This design was run with modified .lib files in place of the original ASAP7 PDK's. Gate delays, capacitances and power were changed (see the excerpt below), so these are not the results of the original ASAP7. The PDK's .lef, .gds and wire RC files are unchanged.

--- src/rtl/uart_apb_pkg.sv ---
// rtl/uart_apb_pkg.sv - register map, STATUS/CTRL bit indices and FSM state encodings
package uart_apb_pkg;

    localparam logic [3:0] REG_DATA   = 4'h0;
    localparam logic [3:0] REG_STATUS = 4'h4;
    localparam logic [3:0] REG_CTRL   = 4'h8;
    localparam logic [3:0] REG_BAUD   = 4'hC;

    localparam int STAT_TX_EMPTY  = 0;
    localparam int STAT_TX_FULL   = 1;
    localparam int STAT_RX_EMPTY  = 2;
    localparam int STAT_RX_FULL   = 3;
    localparam int STAT_TX_OVF    = 4;
    localparam int STAT_RX_OVR    = 5;
    localparam int STAT_FRAME_ERR = 6;
    localparam int STAT_PARITY_ERR = 7;

    localparam int CTRL_PAR_EN  = 0;
    localparam int CTRL_PAR_ODD = 1;
    localparam int CTRL_STOP2   = 2;
    localparam int CTRL_IE_RX   = 3;
    localparam int CTRL_IE_TX   = 4;
    localparam int CTRL_IE_ERR  = 5;

    typedef enum logic [2:0] {
        S_IDLE   = 3'd0,
        S_START  = 3'd1,
        S_DATA   = 3'd2,
        S_PARITY = 3'd3,
        S_STOP   = 3'd4
    } uart_state_e;

    function automatic logic calc_parity(input logic [7:0] data, input logic odd);
        return (^data) ^ odd;
    endfunction

endpackage

--- src/rtl/uart_sync_fifo.sv ---
// rtl/uart_sync_fifo.sv - synchronous FIFO with first-word fall-through head
module uart_sync_fifo #(
    parameter int WIDTH = 8,
    parameter int DEPTH = 16
) (
    input  logic                     clk,
    input  logic                     reset,
    input  logic                     push,
    input  logic [WIDTH-1:0]         push_data,
    input  logic                     pop,
    output logic [WIDTH-1:0]         pop_data,
    output logic                     full,
    output logic                     empty,
    output logic [$clog2(DEPTH):0]   count
);
    localparam int AW = $clog2(DEPTH);
    localparam int CW = AW + 1;

    logic [WIDTH-1:0] mem_q [DEPTH];
    logic [AW-1:0]    wr_ptr_q, wr_ptr_d;
    logic [AW-1:0]    rd_ptr_q, rd_ptr_d;
    logic [CW-1:0]    count_q, count_d;
    logic             do_push, do_pop;

    assign empty    = (count_q == '0);
    assign full     = (count_q == CW'(DEPTH));
    assign count    = count_q;
    assign pop_data = mem_q[rd_ptr_q];

    // A pop frees the slot in the same cycle, so a full FIFO still accepts a push alongside it
    assign do_pop  = pop & ~empty;
    assign do_push = push & (~full | do_pop);

    always_comb begin
        wr_ptr_d = wr_ptr_q + AW'(do_push);
        rd_ptr_d = rd_ptr_q + AW'(do_pop);
        count_d  = count_q + CW'(do_push) - CW'(do_pop);
    end

    always_ff @(posedge clk) begin
        if (reset) begin
            wr_ptr_q <= '0;
            rd_ptr_q <= '0;
            count_q  <= '0;
        end else begin
            wr_ptr_q <= wr_ptr_d;
            rd_ptr_q <= rd_ptr_d;
            count_q  <= count_d;
        end
    end

    always_ff @(posedge clk) begin
        if (do_push) begin
            mem_q[wr_ptr_q] <= push_data;
        end
    end

endmodule

--- src/rtl/uart_apb_fifo.sv ---
// rtl/uart_apb_fifo.sv - APB-mapped UART with TX/RX FIFOs, parity, sticky errors and IRQ
module uart_apb_fifo
    import uart_apb_pkg::*;
#(
    parameter int          DATA_BITS  = 8,
    parameter int          FIFO_DEPTH = 16,
    parameter logic [15:0] BAUD_RESET = 16'd53
) (
    input  logic        pClk,
    input  logic        pReset,
    input  logic        pSel,
    input  logic        pEnable,
    input  logic        pWrite,
    input  logic [31:0] pAddr,
    input  logic [31:0] pWdata,
    output logic [31:0] pReadData,
    input  logic        RxD,
    output logic        TxD,
    output logic        IRQ
);
    localparam int CW = $clog2(FIFO_DEPTH) + 1;

    logic [3:0]  addr;
    logic        access, wr_data, rd_data, wr_status, wr_ctrl, wr_baud;
    logic [5:0]  ctrl_q, ctrl_d;
    logic [15:0] baud_q, baud_d, baud_cnt_q, baud_cnt_d;
    logic [3:0]  sticky_q, sticky_d;
    logic        irq_q, irq_d, tick;

    logic                 tx_empty, tx_full, tx_pop;
    logic [DATA_BITS-1:0] tx_dout;
    logic [CW-1:0]        tx_count;
    logic                 rx_empty, rx_full, rx_push, rx_pop;
    logic [DATA_BITS-1:0] rx_dout;
    logic [CW-1:0]        rx_count;
    logic [31:0]          rx_count_ext, status;

    uart_state_e          tx_state_q, tx_state_d;
    logic [4:0]           tx_cnt_q, tx_cnt_d, tx_last;
    logic [2:0]           tx_idx_q, tx_idx_d;
    logic [DATA_BITS-1:0] tx_shift_q, tx_shift_d;
    logic                 tx_par_q, tx_par_d, txd_q, txd_d, tx_load;

    uart_state_e          rx_state_q, rx_state_d;
    logic [3:0]           rx_cnt_q, rx_cnt_d;
    logic [2:0]           rx_idx_q, rx_idx_d;
    logic [DATA_BITS-1:0] rx_shift_q, rx_shift_d;
    logic                 rx_s1_q, rx_s2_q, rx_prev_q, rx_fall;
    logic                 frame_set, par_set;
    logic                 unused_bits;

    assign addr      = pAddr[3:0];
    assign access    = pSel & pEnable;
    assign wr_data   = access & pWrite & (addr == REG_DATA);
    assign rd_data   = access & ~pWrite & (addr == REG_DATA);
    assign wr_status = access & pWrite & (addr == REG_STATUS);
    assign wr_ctrl   = access & pWrite & (addr == REG_CTRL);
    assign wr_baud   = access & pWrite & (addr == REG_BAUD);
    assign rx_pop    = rd_data & ~rx_empty;
    assign tick      = (baud_cnt_q == 16'd0);
    assign rx_fall   = rx_prev_q & ~rx_s2_q;
    assign TxD       = txd_q;
    assign IRQ       = irq_q;
    assign rx_count_ext = 32'(rx_count);
    assign unused_bits  = ^{pAddr[31:4], pWdata[31:16], rx_count_ext[31:8], tx_count};

    uart_sync_fifo #(.WIDTH(DATA_BITS), .DEPTH(FIFO_DEPTH)) u_tx_fifo (
        .clk(pClk), .reset(pReset), .push(wr_data), .push_data(pWdata[DATA_BITS-1:0]),
        .pop(tx_pop), .pop_data(tx_dout), .full(tx_full), .empty(tx_empty), .count(tx_count)
    );

    uart_sync_fifo #(.WIDTH(DATA_BITS), .DEPTH(FIFO_DEPTH)) u_rx_fifo (
        .clk(pClk), .reset(pReset), .push(rx_push), .push_data(rx_shift_q),
        .pop(rx_pop), .pop_data(rx_dout), .full(rx_full), .empty(rx_empty), .count(rx_count)
    );

    always_comb begin
        status = '0;
        status[STAT_TX_EMPTY]   = tx_empty;
        status[STAT_TX_FULL]    = tx_full;
        status[STAT_RX_EMPTY]   = rx_empty;
        status[STAT_RX_FULL]    = rx_full;
        status[STAT_TX_OVF +: 4] = sticky_q;
        status[23:16]           = rx_count_ext[7:0];
        pReadData = '0;
        if (pSel) begin
            case (addr)
                REG_DATA:   pReadData = rx_empty ? 32'd0 : 32'(rx_dout);
                REG_STATUS: pReadData = status;
                REG_CTRL:   pReadData = 32'(ctrl_q);
                REG_BAUD:   pReadData = 32'(baud_q);
                default:    pReadData = '0;
            endcase
        end
    end

    always_comb begin
        ctrl_d     = wr_ctrl ? pWdata[5:0] : ctrl_q;
        baud_d     = wr_baud ? pWdata[15:0] : baud_q;
        baud_cnt_d = wr_baud ? pWdata[15:0] : (tick ? baud_q : baud_cnt_q - 16'd1);
        sticky_d   = sticky_q & ~(wr_status ? pWdata[7:4] : 4'd0);
        sticky_d   = sticky_d | {par_set, frame_set,
                                 rx_push & rx_full & ~rx_pop,
                                 wr_data & tx_full & ~tx_pop};
        irq_d      = (ctrl_q[CTRL_IE_RX] & ~rx_empty) | (ctrl_q[CTRL_IE_TX] & tx_empty) |
                     (ctrl_q[CTRL_IE_ERR] & (|sticky_q));
    end

    always_comb begin
        tx_state_d = tx_state_q;
        tx_cnt_d   = tx_cnt_q;
        tx_idx_d   = tx_idx_q;
        tx_shift_d = tx_shift_q;
        tx_par_d   = tx_par_q;
        txd_d      = txd_q;
        tx_pop     = 1'b0;
        tx_load    = 1'b0;
        tx_last    = (tx_state_q == S_STOP && ctrl_q[CTRL_STOP2]) ? 5'd31 : 5'd15;
        if (tick) begin
            tx_cnt_d = tx_cnt_q + 5'd1;
            case (tx_state_q)
                S_IDLE: begin
                    tx_cnt_d = '0;
                    tx_load  = ~tx_empty;
                end
                S_START: if (tx_cnt_q == tx_last) begin
                    tx_state_d = S_DATA;
                    tx_cnt_d   = '0;
                    tx_idx_d   = '0;
                    txd_d      = tx_shift_q[0];
                end
                S_DATA: if (tx_cnt_q == tx_last) begin
                    tx_cnt_d = '0;
                    if (tx_idx_q == 3'(DATA_BITS - 1)) begin
                        tx_state_d = ctrl_q[CTRL_PAR_EN] ? S_PARITY : S_STOP;
                        txd_d      = ctrl_q[CTRL_PAR_EN] ? tx_par_q : 1'b1;
                    end else begin
                        tx_idx_d   = tx_idx_q + 3'd1;
                        tx_shift_d = tx_shift_q >> 1;
                        txd_d      = tx_shift_q[1];
                    end
                end
                S_PARITY: if (tx_cnt_q == tx_last) begin
                    tx_state_d = S_STOP;
                    tx_cnt_d   = '0;
                    txd_d      = 1'b1;
                end
                S_STOP: if (tx_cnt_q == tx_last) begin
                    tx_state_d = S_IDLE;
                    tx_cnt_d   = '0;
                    txd_d      = 1'b1;
                    tx_load    = ~tx_empty;
                end
                default: tx_state_d = S_IDLE;
            endcase
        end
        // Back-to-back characters load straight from STOP so there is no idle gap
        if (tx_load) begin
            tx_pop     = 1'b1;
            tx_state_d = S_START;
            tx_cnt_d   = '0;
            tx_shift_d = tx_dout;
            tx_par_d   = calc_parity(8'(tx_dout), ctrl_q[CTRL_PAR_ODD]);
            txd_d      = 1'b0;
        end
    end

    always_comb begin
        rx_state_d = rx_state_q;
        rx_cnt_d   = rx_cnt_q;
        rx_idx_d   = rx_idx_q;
        rx_shift_d = rx_shift_q;
        rx_push    = 1'b0;
        frame_set  = 1'b0;
        par_set    = 1'b0;
        case (rx_state_q)
            S_IDLE: begin
                rx_cnt_d = '0;
                if (rx_fall) rx_state_d = S_START;
            end
            S_START: if (tick) begin
                rx_cnt_d = rx_cnt_q + 4'd1;
                if (rx_cnt_q == 4'd7) begin
                    rx_cnt_d   = '0;
                    rx_idx_d   = '0;
                    rx_state_d = rx_s2_q ? S_IDLE : S_DATA;
                end
            end
            S_DATA: if (tick) begin
                rx_cnt_d = rx_cnt_q + 4'd1;
                if (rx_cnt_q == 4'd15) begin
                    rx_cnt_d   = '0;
                    rx_shift_d = {rx_s2_q, rx_shift_q[DATA_BITS-1:1]};
                    rx_idx_d   = rx_idx_q + 3'd1;
                    if (rx_idx_q == 3'(DATA_BITS - 1))
                        rx_state_d = ctrl_q[CTRL_PAR_EN] ? S_PARITY : S_STOP;
                end
            end
            S_PARITY: if (tick) begin
                rx_cnt_d = rx_cnt_q + 4'd1;
                if (rx_cnt_q == 4'd15) begin
                    rx_cnt_d   = '0;
                    par_set    = rx_s2_q ^ calc_parity(8'(rx_shift_q), ctrl_q[CTRL_PAR_ODD]);
                    rx_state_d = S_STOP;
                end
            end
            S_STOP: if (tick) begin
                rx_cnt_d = rx_cnt_q + 4'd1;
                if (rx_cnt_q == 4'd15) begin
                    rx_push    = 1'b1;
                    frame_set  = ~rx_s2_q;
                    rx_state_d = S_IDLE;
                end
            end
            default: rx_state_d = S_IDLE;
        endcase
    end

    always_ff @(posedge pClk) begin
        if (pReset) begin
            ctrl_q     <= '0;
            baud_q     <= BAUD_RESET;
            baud_cnt_q <= BAUD_RESET;
            sticky_q   <= '0;
            irq_q      <= 1'b0;
            tx_state_q <= S_IDLE;
            tx_cnt_q   <= '0;
            tx_idx_q   <= '0;
            tx_shift_q <= '0;
            tx_par_q   <= 1'b0;
            txd_q      <= 1'b1;
            rx_state_q <= S_IDLE;
            rx_cnt_q   <= '0;
            rx_idx_q   <= '0;
            rx_shift_q <= '0;
            rx_s1_q    <= 1'b1;
            rx_s2_q    <= 1'b1;
            rx_prev_q  <= 1'b1;
        end else begin
            ctrl_q     <= ctrl_d;
            baud_q     <= baud_d;
            baud_cnt_q <= baud_cnt_d;
            sticky_q   <= sticky_d;
            irq_q      <= irq_d;
            tx_state_q <= tx_state_d;
            tx_cnt_q   <= tx_cnt_d;
            tx_idx_q   <= tx_idx_d;
            tx_shift_q <= tx_shift_d;
            tx_par_q   <= tx_par_d;
            txd_q      <= txd_d;
            rx_state_q <= rx_state_d;
            rx_cnt_q   <= rx_cnt_d;
            rx_idx_q   <= rx_idx_d;
            rx_shift_q <= rx_shift_d;
            rx_s1_q    <= RxD;
            rx_s2_q    <= rx_s1_q;
            rx_prev_q  <= rx_s2_q;
        end
    end

endmodule

--- config.mk ---
export PLATFORM = asap7
export DESIGN_NAME = uart_apb_fifo
export DESIGN_NICKNAME = d
export VERILOG_FILES = /design/src/rtl/uart_apb_pkg.sv /design/src/rtl/uart_sync_fifo.sv /design/src/rtl/uart_apb_fifo.sv
export SDC_FILE = /design/constraint.sdc
export NUM_CORES = 1
export LEC_CHECK = 0
export BC_NLDM_LIB_FILES = /design/modified/asap7sc7p5t_AO_RVT_FF_nldm_211120.lib /design/modified/asap7sc7p5t_INVBUF_RVT_FF_nldm_220122.lib /design/modified/asap7sc7p5t_OA_RVT_FF_nldm_211120.lib /design/modified/asap7sc7p5t_SIMPLE_RVT_FF_nldm_211120.lib /design/modified/asap7sc7p5t_SEQ_RVT_FF_nldm_220123.lib
export BUFFER_PORTS_ARGS = -buffer_cell BUFx2_ASAP7_75t_R
export CAP_MARGIN = 25
export CORE_MARGIN = 2
export CORE_UTILIZATION = 40
export CORNER = BC
export CTS_BUF_LIST = BUFx8_ASAP7_75t_R
export DETAILED_ROUTE_END_ITERATION = 12
export HOLD_SLACK_MARGIN = 12.0
export SLEW_MARGIN = 20
export SYNTH_ARGS = -nofsm -noshare
export SYNTH_HDL_FRONTEND = slang
export SYNTH_SLANG_ARGS = --single-unit
--- constraint.sdc ---
# times in ps, capacitances in fF
create_clock -name pClk -period 285 [get_ports pClk]
set_clock_uncertainty 15 [all_clocks]
set_input_delay 0 -clock pClk [delete_from_list [all_inputs] [get_ports pClk]]
set_output_delay 0 -clock pClk [all_outputs]
set_load 1 [all_outputs]
--- asap7_excerpts/config.mk ---
# Excerpt of asap7/config.mk
# A value set with ?= is a default, which the design's own settings replace.
export DONT_USE_CELLS          = *x1p*_ASAP7* *xp*_ASAP7*
export DONT_USE_CELLS          += SDF* ICG*
export PLACE_DENSITY ?= 0.60
export MIN_ROUTING_LAYER       ?= M2
export MIN_CLK_ROUTING_LAYER   ?= M4
export MAX_ROUTING_LAYER       ?= M7
--- asap7_excerpts/tech.lef ---
# Excerpt of asap7/lef/asap7_tech_1x_201209.lef
LAYER M1
  TYPE ROUTING ;
  DIRECTION VERTICAL ;
  PITCH 0.036 ;
  WIDTH 0.018 ;
END M1
LAYER M2
  TYPE ROUTING ;
  DIRECTION HORIZONTAL ;
  WIDTH 0.018 ;
  PITCH 0.045 0.036 ;
END M2
LAYER M3
  TYPE ROUTING ;
  DIRECTION VERTICAL ;
  PITCH 0.036 ;
  WIDTH 0.018 ;
END M3
LAYER M4
  TYPE ROUTING ;
  DIRECTION HORIZONTAL ;
  PITCH 0.048 ;
  WIDTH 0.024 ;
END M4
LAYER M5
  TYPE ROUTING ;
  DIRECTION VERTICAL ;
  PITCH 0.048 ;
  WIDTH 0.024 ;
END M5
LAYER M6
  TYPE ROUTING ;
  DIRECTION HORIZONTAL ;
  PITCH 0.064 ;
  WIDTH 0.032 ;
END M6
LAYER M7
  TYPE ROUTING ;
  DIRECTION VERTICAL ;
  PITCH 0.064 ;
  WIDTH 0.032 ;
  TYPE ROUTING ;
  DIRECTION VERTICAL ;
END M7
# Excerpt of asap7/lef/asap7sc7p5t_28_R_1x_220121a.lef
SITE asap7sc7p5t
  CLASS CORE ;
  SIZE 0.054 BY 0.270 ;
END asap7sc7p5t
--- asap7_excerpts/setRC.tcl ---
# Excerpt of asap7/setRC.tcl
# Resistance in kohm and capacitance in fF, per um of wire. Final timing uses extracted values instead.
set_layer_rc -layer M2 -resistance 4.62311E-02 -capacitance 1.84542E-01
set_layer_rc -layer M3 -resistance 3.63251E-02 -capacitance 1.53955E-01
set_layer_rc -layer M4 -resistance 2.03083E-02 -capacitance 1.89434E-01
set_layer_rc -layer M5 -resistance 1.93005E-02 -capacitance 1.71593E-01
set_layer_rc -layer M6 -resistance 1.18619E-02 -capacitance 1.76146E-01
set_layer_rc -layer M7 -resistance 1.25311E-02 -capacitance 1.47030E-01
set_wire_rc -signal -resistance 3.23151E-02 -capacitance 1.73323E-01
set_wire_rc -clock -resistance 5.13971E-02 -capacitance 1.44549E-01
--- asap7_excerpts/modified/cells.lib ---
/* Modified .lib (not the original ASAP7 values) */
/* Excerpt of the modified library that the flow read. It holds, for a selection of cell families,
   the type with the most total area after synthesis. Some cells of the worst setup path after
   layout are included. Some of that path's arcs have their delay table, with only the index points
   near the path's slews and loads. Of an arc's conditions, only those that set its delay on the
   path are kept. Further tables are examples, with their first few index points only. All files
   have the units and conditions of the first. Other cells, attributes and tables are omitted. */
/* /design/modified/asap7sc7p5t_AO_RVT_FF_nldm_211120.lib (modified) */
library (asap7sc7p5t_AO_RVT_FF_nldm_211120) {
  delay_model : table_lookup;
  capacitive_load_unit (1,ff);
  leakage_power_unit : "1pW";
  time_unit : "1ps";
  voltage_unit : "1V";
  input_threshold_pct_fall : 50;
  input_threshold_pct_rise : 50;
  nom_voltage : 0.77;
  output_threshold_pct_fall : 50;
  output_threshold_pct_rise : 50;
  slew_lower_threshold_pct_fall : 10;
  slew_lower_threshold_pct_rise : 10;
  slew_upper_threshold_pct_fall : 90;
  slew_upper_threshold_pct_rise : 90;
  lu_table_template (delay_template_7x7_x1) {
    variable_1 : input_net_transition;
    variable_2 : total_output_net_capacitance;
  }
  cell (AOI21x1_ASAP7_75t_R) {
    area : 0.11664;
    leakage_power () {
      value : 99.3749;
    }
    pin (Y) {
      direction : output;
      function : "(!A1 * !B) + (!A2 * !B)";
      timing () {
        related_pin : "A1";
        timing_sense : negative_unate;
        timing_type : combinational;
        cell_rise (delay_template_7x7_x1) {
          index_1 ("5, 10, 20");
          index_2 ("0.36, 0.72");
          values ( \
            "5.90846, 6.93433", \
            "6.83927, 7.97972", \
            "8.11276, 9.42594" \
          );
        }
      }
    }
    pin (A1) {
      direction : input;
      capacitance : 0.967036;
    }
    pin (A2) {
      direction : input;
      capacitance : 0.850021;
    }
    pin (B) {
      direction : input;
      capacitance : 0.968464;
    }
  }
}
/* /design/modified/asap7sc7p5t_INVBUF_RVT_FF_nldm_220122.lib (modified) */
library (asap7sc7p5t_INVBUF_RVT_FF_nldm_211120) {
  lu_table_template (delay_template_7x7_x1) {
    variable_1 : input_net_transition;
    variable_2 : total_output_net_capacitance;
  }
  cell (BUFx2_ASAP7_75t_R) {
    area : 0.0729;
    leakage_power () {
      value : 70.4527;
    }
    pin (Y) {
      direction : output;
      function : "A";
      timing () {
        related_pin : "A";
        timing_sense : positive_unate;
        timing_type : combinational;
        cell_rise (delay_template_7x7_x1) {
          index_1 ("5, 10, 20");
          index_2 ("1.44, 2.88, 5.76");
          values ( \
            "10.3947, 12.2681, 15.59", \
            "11.6438, 13.5123, 16.8363", \
            "13.8572, 15.7142, 19.0297" \
          );
        }
      }
    }
    pin (A) {
      direction : input;
      capacitance : 0.473174;
    }
  }
  cell (INVx1_ASAP7_75t_R) {
    area : 0.04374;
    leakage_power () {
      value : 21.2005;
    }
    pin (Y) {
      direction : output;
      function : "!A";
      timing () {
        related_pin : "A";
        timing_sense : negative_unate;
        timing_type : combinational;
        cell_fall (delay_template_7x7_x1) {
          index_1 ("10, 20, 40");
          index_2 ("0.72, 1.44, 2.88");
          values ( \
            "3.54626, 4.76203, 6.82182", \
            "4.46484, 6.09612, 8.61534", \
            "5.61061, 7.81002, 11.2166" \
          );
        }
      }
    }
    pin (A) {
      direction : input;
      capacitance : 0.629019;
    }
  }
}
/* /design/modified/asap7sc7p5t_OA_RVT_FF_nldm_211120.lib (modified) */
library (asap7sc7p5t_OA_RVT_FF_nldm_211120) {
  lu_table_template (delay_template_7x7_x1) {
    variable_1 : input_net_transition;
    variable_2 : total_output_net_capacitance;
  }
  power_lut_template (power_template_7x7_x1) {
    variable_1 : input_transition_time;
    variable_2 : total_output_net_capacitance;
  }
  cell (OA21x2_ASAP7_75t_R) {
    area : 0.10206;
    leakage_power () {
      value : 116.025;
    }
    pin (Y) {
      direction : output;
      function : "(A1 * B) + (A2 * B)";
      timing () {
        related_pin : "B";
        timing_sense : positive_unate;
        timing_type : combinational;
        when : "(A1 * A2)";
        cell_fall (delay_template_7x7_x1) {
          index_1 ("5, 10, 20");
          index_2 ("1.44, 2.88");
          values ( \
            "9.47545, 11.0592", \
            "10.7428, 12.3069", \
            "13.0665, 14.659" \
          );
        }
      }
      internal_power () {
        related_pin : "B";
        when : "(!A1 * A2)";
        rise_power (power_template_7x7_x1) {
          index_1 ("5, 10, 20");
          index_2 ("1.44, 2.88, 5.76");
          values ( \
            "0.134871, 0.141113, 0.148068", \
            "0.131206, 0.137033, 0.144358", \
            "0.128252, 0.132422, 0.134991" \
          );
        }
      }
    }
    pin (A1) {
      direction : input;
      capacitance : 0.445217;
    }
    pin (A2) {
      direction : input;
      capacitance : 0.466913;
    }
    pin (B) {
      direction : input;
      capacitance : 0.458151;
    }
  }
}
/* /design/modified/asap7sc7p5t_SIMPLE_RVT_FF_nldm_211120.lib (modified) */
library (asap7sc7p5t_SIMPLE_RVT_FF_nldm_250407) {
  lu_table_template (delay_template_7x7) {
    variable_1 : input_net_transition;
    variable_2 : total_output_net_capacitance;
  }
  power_lut_template (power_template_7x7) {
    variable_1 : input_transition_time;
    variable_2 : total_output_net_capacitance;
  }
  cell (AND2x2_ASAP7_75t_R) {
    area : 0.08748;
    cell_leakage_power : 87.7339;
    leakage_power () {
      value : 87.7339;
    }
    pin (Y) {
      direction : output;
      function : "(A * B)";
    }
    pin (A) {
      direction : input;
      capacitance : 0.435456;
    }
    pin (B) {
      direction : input;
      capacitance : 0.444298;
    }
  }
  cell (AND5x1_ASAP7_75t_R) {
    area : 0.11664;
    pin (Y) {
      direction : output;
      function : "(A * B * C * D * E)";
      timing () {
        related_pin : "D";
        timing_sense : positive_unate;
        timing_type : combinational;
        cell_fall (delay_template_7x7) {
          index_1 ("20, 40");
          index_2 ("5.76, 11.52");
          values ( \
            "19.6364, 27.5629", \
            "22.9445, 30.868" \
          );
        }
      }
    }
    pin (A) {
      direction : input;
      capacitance : 0.435651;
    }
    pin (B) {
      direction : input;
      capacitance : 0.4012;
    }
    pin (C) {
      direction : input;
      capacitance : 0.400112;
    }
    pin (D) {
      direction : input;
      capacitance : 0.399864;
    }
    pin (E) {
      direction : input;
      capacitance : 0.431512;
    }
  }
  cell (FAx1_ASAP7_75t_R) {
    area : 0.20412;
    cell_leakage_power : 130.887;
    leakage_power () {
      value : 130.887;
    }
    pin (CON) {
      direction : output;
      function : "(!A * !B) + (!A * !CI) + (!B * !CI)";
      timing () {
        related_pin : "CI";
        timing_sense : negative_unate;
        timing_type : combinational;
        when : "(!A * B)";
        cell_rise (delay_template_7x7) {
          index_1 ("5, 10");
          index_2 ("1.44, 2.88");
          values ( \
            "15.2742, 21.9368", \
            "16.5506, 23.2611" \
          );
        }
      }
    }
    pin (SN) {
      direction : output;
      function : "(A * B * !CI) + (A * !B * CI) + (!A * B * CI) + (!A * !B * !CI)";
    }
    pin (A) {
      direction : input;
      capacitance : 1.90025;
    }
    pin (B) {
      direction : input;
      capacitance : 2.08504;
    }
    pin (CI) {
      direction : input;
      capacitance : 1.5357;
    }
  }
  cell (NAND2x1_ASAP7_75t_R) {
    area : 0.08748;
    cell_leakage_power : 75.9437;
    leakage_power () {
      value : 75.9437;
    }
    pin (Y) {
      direction : output;
      function : "(!A) + (!B)";
      timing () {
        related_pin : "A";
        timing_sense : negative_unate;
        timing_type : combinational;
        cell_rise (delay_template_7x7) {
          index_1 ("5, 10");
          index_2 ("0.72, 1.44, 2.88");
          values ( \
            "7.83249, 9.85477, 13.7858", \
            "9.48792, 11.5223, 15.4801" \
          );
        }
      }
      internal_power () {
        related_pin : "B";
        rise_power (power_template_7x7) {
          index_1 ("5, 10, 20");
          index_2 ("0.72, 1.44");
          values ( \
            "0.160575, 0.17556", \
            "0.146454, 0.159455", \
            "0.141462, 0.14924" \
          );
        }
      }
    }
    pin (A) {
      direction : input;
      capacitance : 0.873974;
    }
    pin (B) {
      direction : input;
      capacitance : 0.875246;
    }
  }
  cell (NOR2x1_ASAP7_75t_R) {
    area : 0.08748;
    cell_leakage_power : 40.3682;
    leakage_power () {
      value : 40.3682;
    }
    pin (Y) {
      direction : output;
      function : "(!A * !B)";
    }
    pin (A) {
      direction : input;
      capacitance : 1.1766;
    }
    pin (B) {
      direction : input;
      capacitance : 1.19253;
    }
  }
  cell (NOR2x2_ASAP7_75t_R) {
    area : 0.1458;
    pin (Y) {
      direction : output;
      function : "(!A * !B)";
      timing () {
        related_pin : "A";
        timing_sense : negative_unate;
        timing_type : combinational;
        cell_fall (delay_template_7x7) {
          index_1 ("5, 10, 20");
          index_2 ("2.88, 5.76");
          values ( \
            "7.07301, 9.87763", \
            "8.31424, 11.1352", \
            "10.5462, 13.6792" \
          );
        }
      }
    }
    pin (A) {
      direction : input;
      capacitance : 2.27697;
    }
    pin (B) {
      direction : input;
      capacitance : 2.40471;
    }
  }
  cell (OR2x2_ASAP7_75t_R) {
    area : 0.08748;
    pin (Y) {
      direction : output;
      function : "(A) + (B)";
      timing () {
        related_pin : "A";
        timing_sense : positive_unate;
        timing_type : combinational;
        cell_fall (delay_template_7x7) {
          index_1 ("10, 20, 40");
          index_2 ("1.44, 2.88");
          values ( \
            "14.7791, 16.8168", \
            "16.634, 18.6726", \
            "19.4891, 21.5956" \
          );
        }
      }
    }
    pin (A) {
      direction : input;
      capacitance : 0.430589;
    }
    pin (B) {
      direction : input;
      capacitance : 0.429032;
    }
  }
  cell (OR3x1_ASAP7_75t_R) {
    area : 0.08748;
    cell_leakage_power : 64.0699;
    leakage_power () {
      value : 64.0699;
    }
    pin (Y) {
      direction : output;
      function : "(A) + (B) + (C)";
    }
    pin (A) {
      direction : input;
      capacitance : 0.490271;
    }
    pin (B) {
      direction : input;
      capacitance : 0.45989;
    }
    pin (C) {
      direction : input;
      capacitance : 0.484701;
    }
  }
  cell (TIELOx1_ASAP7_75t_R) {
    area : 0.04374;
    cell_leakage_power : 1.10459;
    leakage_power () {
      value : 1.10459;
    }
    pin (L) {
      direction : output;
      function : "0";
    }
  }
  cell (XNOR2x2_ASAP7_75t_R) {
    area : 0.16038;
    cell_leakage_power : 145.103;
    leakage_power () {
      value : 145.103;
    }
    pin (Y) {
      direction : output;
      function : "(A * B) + (!A * !B)";
    }
    pin (A) {
      direction : input;
      capacitance : 1.09306;
    }
    pin (B) {
      direction : input;
      capacitance : 1.02448;
    }
  }
  cell (XOR2x2_ASAP7_75t_R) {
    area : 0.16038;
    pin (Y) {
      direction : output;
      function : "(A * !B) + (!A * B)";
      timing () {
        related_pin : "B";
        timing_sense : non_unate;
        timing_type : combinational;
        cell_rise (delay_template_7x7) {
          index_1 ("5, 10, 20");
          index_2 ("1.44, 2.88, 5.76");
          values ( \
            "24.2314, 26.902, 31.472", \
            "25.8999, 28.5782, 33.1366", \
            "28.9193, 31.5952, 36.156" \
          );
        }
      }
    }
    pin (A) {
      direction : input;
      capacitance : 1.00578;
    }
    pin (B) {
      direction : input;
      capacitance : 1.09256;
    }
  }
}
/* /design/modified/asap7sc7p5t_SEQ_RVT_FF_nldm_220123.lib (modified) */
library (asap7sc7p5t_SEQ_RVT_FF_nldm_220123) {
  lu_table_template (delay_template_7x7) {
    variable_1 : input_net_transition;
    variable_2 : total_output_net_capacitance;
  }
  power_lut_template (passive_power_template_7x1) {
    variable_1 : input_transition_time;
  }
  cell (DFFHQNx1_ASAP7_75t_R) {
    area : 0.2916;
    leakage_power () {
      value : 132.614;
    }
    pin (QN) {
      direction : output;
      function : "IQN";
      timing () {
        related_pin : "CLK";
        timing_sense : non_unate;
        timing_type : rising_edge;
        cell_fall (delay_template_7x7) {
          index_1 ("5, 10, 20");
          index_2 ("1.44, 2.88, 5.76");
          values ( \
            "31.8522, 36.9933, 44.8787", \
            "33.2122, 38.3545, 46.2391", \
            "35.6295, 40.7664, 48.6535" \
          );
        }
      }
    }
    pin (CLK) {
      direction : input;
      capacitance : 0.375847;
      internal_power () {
        when : "(!D * !QN)";
        fall_power (passive_power_template_7x1) {
          index_1 ("5, 10, 20");
          values ( \
            "0.686142, 0.680603, 0.675674" \
          );
        }
      }
    }
    pin (D) {
      direction : input;
      capacitance : 0.447372;
    }
    ff (IQN,IQNN) {
      clocked_on : "CLK";
      next_state : "!D";
    }
  }
}
Results with the modified .lib:
* Use of the excerpt's cells after synthesis *
cells by type
  cell type         number  area of all instances (um^2)
  DFFHQNx1          367     107.017
  NAND2x1           349     30.531
  OA21x2            195     19.902
  BUFx2             157     11.445
  AND2x2            118     10.323
  AOI21x1           84      9.798
  INVx1             196     8.573
  OR3x1             95      8.311
  NOR2x1            81      7.086
  XNOR2x2           31      4.972
  XOR2x2            16      2.566
  OR2x2             17      1.487
  AND5x1            6       0.700
  NOR2x2            3       0.437
  FAx1              2       0.408
  TIELOx1           1       0.044
  other types (30)  452     49.120
  total             2170    272.719

* Worst setup path after layout, arc by arc *
With extracted wires. A load is pins plus wire; the timer also models wire resistance, so a delay can differ from the table's value at that load.

launch
  path kind = flip-flop to flip-flop
  launch clock arrival = 50.8 ps

arc by arc
  cell type  timing arc  edge in and out  wire delay to the input (ps)  slew at the input (ps)  load capacitance (fF)  arc delay (ps)  output arrival (ps)
  DFFHQNx1   CLK->QN     rise->fall       0.0                           8.8                     4.37                   41.9            92.7
  AND5x1     D->Y        fall->fall       0.4                           29.7                    3.67                   18.1            111.2
  NOR2x2     A->Y        fall->rise       0.4                           13.1                    5.44                   11.1            122.7
  AND4x1     D->Y        rise->rise       0.4                           17.1                    0.56                   13.1            136.2
  BUFx2      A->Y        rise->rise       0.0                           5.5                     0.53                   9.3             145.6
  BUFx2      A->Y        rise->rise       0.0                           4.0                     3.13                   12.2            157.8
  NOR2x2     A->Y        rise->fall       0.3                           10.3                    3.89                   9.3             167.4
  OR4x1      B->Y        fall->fall       0.2                           12.4                    3.77                   28.7            196.3
  OR2x2      A->Y        fall->fall       1.0                           22.5                    1.57                   17.1            214.5
  FAx1       CI->CON     fall->rise       0.1                           7.1                     2.55                   20.8            235.4
  INVx1      A->Y        rise->fall       0.3                           38.6                    0.80                   5.7             241.5
  OR4x1      D->Y        fall->fall       0.1                           7.2                     0.76                   21.5            263.1
  OA21x2     B->Y        fall->fall       0.1                           8.5                     1.12                   10.0            273.2
  XOR2x2     B->Y        fall->rise       0.1                           5.8                     0.57                   22.9            296.1
  AND2x2     B->Y        rise->rise       0.0                           6.7                     0.56                   8.0             304.2

end of the path
  arrival time = 304.2 ps
  required time = 313.9 ps
  path slack = 9.7 ps

Results with the modified .lib:
==> flow_summary.toml <==
[worst_hold_path]
hp-class = "flop to flop"
hold_end = "rx_s2_q$_SDFF_PP1_"
min_path_cells = 1
hold_path.startpoint = "rx_s1_q$_SDFF_PP1_"

[placement]
dpl.cell_count = 2313
place_ws_ps = 21.9
dp_hpwl_mm = 3.65
place_congestion = 0.568
portBuffers = 48

[route]
viasPerCell = 7.27
drc = 0
wl_per_cell_um = 2.28
vias = 19000
dr.pass1.iters = 3
drtIter0Drc = 424
wl_mm = 5.94
drtAntennaViolNets = 0

[synthesis]
syn_area_um2 = 273
yosysTopAreaCell = "DFFHQNx1"
synth_compound_area_frac = 0.227
synth_seq_cells = 367
synthSimpleGateAreaFrac = 0.257
yosys.area.top_type_share = 0.392
yosys.area_share.xor_xnor = 0.0296
yosys_warnings = 1
synthCells = 2170
synth_ff_type = "DFFHQNx1"
synth_fa_ha_area_frac = 0.00198
post_synth_num_cell_types = 46
seq_area_frac_synth = 0.392
syn_avg_cell_area_um2 = 0.126
synth_comb_area_leader = "simple AND/OR/NAND/NOR gates"
synth_area_leaders = "DFFHQNx1, NAND2x1, OA21x2, OA211x2, BUFx2"
synth-async-reset-ratio = 0

[clock_network]
ctsResizeCount = 0
path_clk_slew_ps = 9
cts-root-buf = "BUFx8"
insertion_delay_ps = 52
cts_sinks = 367
clock_path_buffers = 3
numCtsBuffers = 46
postCtsSetupBuffers = 0
tritoncts = "built"
htree_levels = 2

[critical_path]
cp_num_buf_inv = 3
arrival_ps = 304
setup.worst_path.end_class = "flop"
cp_cell_sequence = "AND5x1 -> NOR2x2 -> AND4x1 -> BUFx2 -> BUFx2 -> NOR2x2 -> OR4x1 -> OR2x2 -> FAx1 -> INVx1 -> OR4x1 -> OA21x2 -> XOR2x2 -> AND2x2"
critical_path_required_ps = 314
r2r_slack_ps = 10
path_max_fanout = 8
start_kind = "flop"
crit_path_max_incr_delay_ps = 42
reg2regPathDepth = 14
path_class = "flop to flop"
cp_slowest_cell = "DFFHQNx1"
critPathTopFamily = "simple AND/OR/NAND/NOR gates"
r2r-start = "u_rx_fifo.count[2]$_SDFF_PP0_"
worstReg2RegEnd = "u_rx_fifo.count[4]$_SDFF_PP0_"

[floorplanning]
core_um2 = 675
die_y_um = 30.1
die-area_um2 = 907
initial_core_util = 0.404
fp-row-count = 96
fp.dieW_um = 30.1
ios = 104

[layout]
antenna_cells = 0
syn_to_final_growth_pct = 9.34
post_route_cells_drive_above_1_share = 0.392
num-fill-cells = 3280
fin_nets = 2406
instances_no_fill = 2606
final_util = 0.442

[sta]
rsz0062_at_grt = "false"
setup_viol = 0
period_needed_ps = 275
drv_slew = 0
fin_setup_tns_ps = 0
post-route-period-util = 0.966
max_freq_mhz = 3630
report.final.hold_viol_count = 0
worstMarginPinSlew_ps = 122
setup_slack_ps = 9.70
max_slew_margin = 0.620

[global_routing]
grt_pass1_wl_mm = 9.14
grt_pass1_vias = 17100
grt_max_degree = 93
grt_overflow = 0
track_usage = 0.0773

[pwr]
power_leakage_nw = 205
irDropWorstVdd_uv = 5290
powerDensity_nw_per_um2 = 12200

[run]
maxCapViolCount = 0

[run_status]
outcome = "complete, no violations"
==> cells in the final DEF (no fill, tap or decap), types with 17 or more instances in the layout <==
cell type	Yosys	final
OR4x1	23	23
INVx1	196	215
OA21x2	195	195
NAND2x1	349	349
AND3x1	71	71
OR2x2	17	17
BUFx8	1	56
OA211x2	159	159
XNOR2x2	31	31
AO21x1	86	86
AND2x2	118	118
OR3x1	95	95
AOI21x1	84	84
BUFx2	157	262
BUFx3	23	38
NOR2x1	81	81
DFFHQNx1	367	365
==> state kept, by name (all words and copies together), names as in the netlist, 3 cells and up <==
name,flops
baud_cnt_q,16
sticky_q,4
tx_state_q,3
u_rx_fifo.mem_q,128
u_rx_fifo.wr_ptr_q,4
ctrl_q,6
rx_cnt_q,4
rx_shift_q,8
u_tx_fifo.wr_ptr_q,4
u_tx_fifo.mem_q,128
rx_idx_q,3
u_tx_fifo.rd_ptr_q,4
tx_cnt_q,5
tx_shift_q,8
u_rx_fifo.rd_ptr_q,4
tx_idx_q,3
u_rx_fifo.count,5
rx_state_q,3
u_tx_fifo.count,5
baud_q,16
==> Yosys cell counts, types with 5 or more instances <==
cell	instances
AND5x1	6
XOR2x2	16
BUFx3	23
NAND2x1	349
AO21x1	86
AND2x2	118
NOR2x1	81
OR4x1	23
DFFHQNx1	367
XNOR2x2	31
OR3x1	95
BUFx4f	9
AND4x1	9
AOI21x1	84
AOI211x1	6
BUFx6f	9
OR2x2	17
AND3x1	71
OAI21x1	15
INVx1	196
OA222x2	5
BUFx2	157
OA21x2	195
OA211x2	159
==> per-stage QoR <==
step           total power, mW  hold WS [ps]  area, um^2
5_1_grt                   3.74          14.4         298
2_1_floorplan             2.09         -12.8         273
3_3_place_gp              2.10         -2.67         272
6_report                  3.64          12.4         298
4_1_cts                   3.66          12.4         298
3_5_place_dp              2.10         -2.68         272
==> how the worst max path moves through the flow <==
stage | from | end | cells past startpoint
detailed placement | u_tx_fifo.rd_ptr_q[1]$_SDFF_PP0_ | tx_par_q$_SDFFE_PP0P_ | 9
floorplan | u_rx_fifo.count[3]$_SDFF_PP0_ | u_rx_fifo.count[4]$_SDFF_PP0_ | 14
global route | u_rx_fifo.count[2]$_SDFF_PP0_ | u_rx_fifo.count[4]$_SDFF_PP0_ | 14
finish | u_rx_fifo.count[2]$_SDFF_PP0_ | u_rx_fifo.count[4]$_SDFF_PP0_ | 14
global placement | u_tx_fifo.rd_ptr_q[1]$_SDFF_PP0_ | tx_par_q$_SDFFE_PP0P_ | 9
CTS | u_rx_fifo.count[2]$_SDFF_PP0_ | u_rx_fifo.count[4]$_SDFF_PP0_ | 14
==> logic make-up (layout without fill, tap and decap cells) <==
logic type                 after synthesis  count (layout)
and+or+nand+nor                        785             785
DFF                                    367             367
adders and majority gates                3               3
buffers and inverters                  397             582
other                                    1              11
xor gates and xnor gates                50              50
AOI/OAI and AO/OA                      567             567
==> layout make-up <==
cell class	instances	area, um^2	share of cell area
Multi-Input combinational cell	1405	141	0.472
Sequential cell	367	107	0.359
Timing Repair Buffer	306	23.3	0.0781
Clock buffer	56	9.80	0.0329
Inverter	197	8.63	0.0289
Tap cell	241	7.03	0.0236
Clock inverter	23	1.14	0.00381
Tie cell	11	0.481	0.00161
==> layer usage <==
layer	vias to the layer above	global-route usage	share of wire	routed length, um
M7	-	0	0	0
M6	0	0	0	0
M5	0	0.0134	0.022	130
M4	113	0.0158	0.077	458
M3	809	0.155	0.48	2830
M2	10500	0.191	0.42	2520
M1	7494	-	-	-
==> repair_timing <==
item | 4_1_cts | 5_1_grt
endpoints found under the setup margin | 0 | 8
endpoints found under the hold margin | 318 | 0
hold buffers | 214 | 0
==> where the power goes <==
part           total (mW)  leakage, nW  internal [mW]  switching, mW
logic               0.230          152          0.121          0.109
clock network        1.53         7.24          0.948          0.585
registers            1.88         45.5           1.86         0.0176
Note: power is estimated with default switching activity, not from simulation.
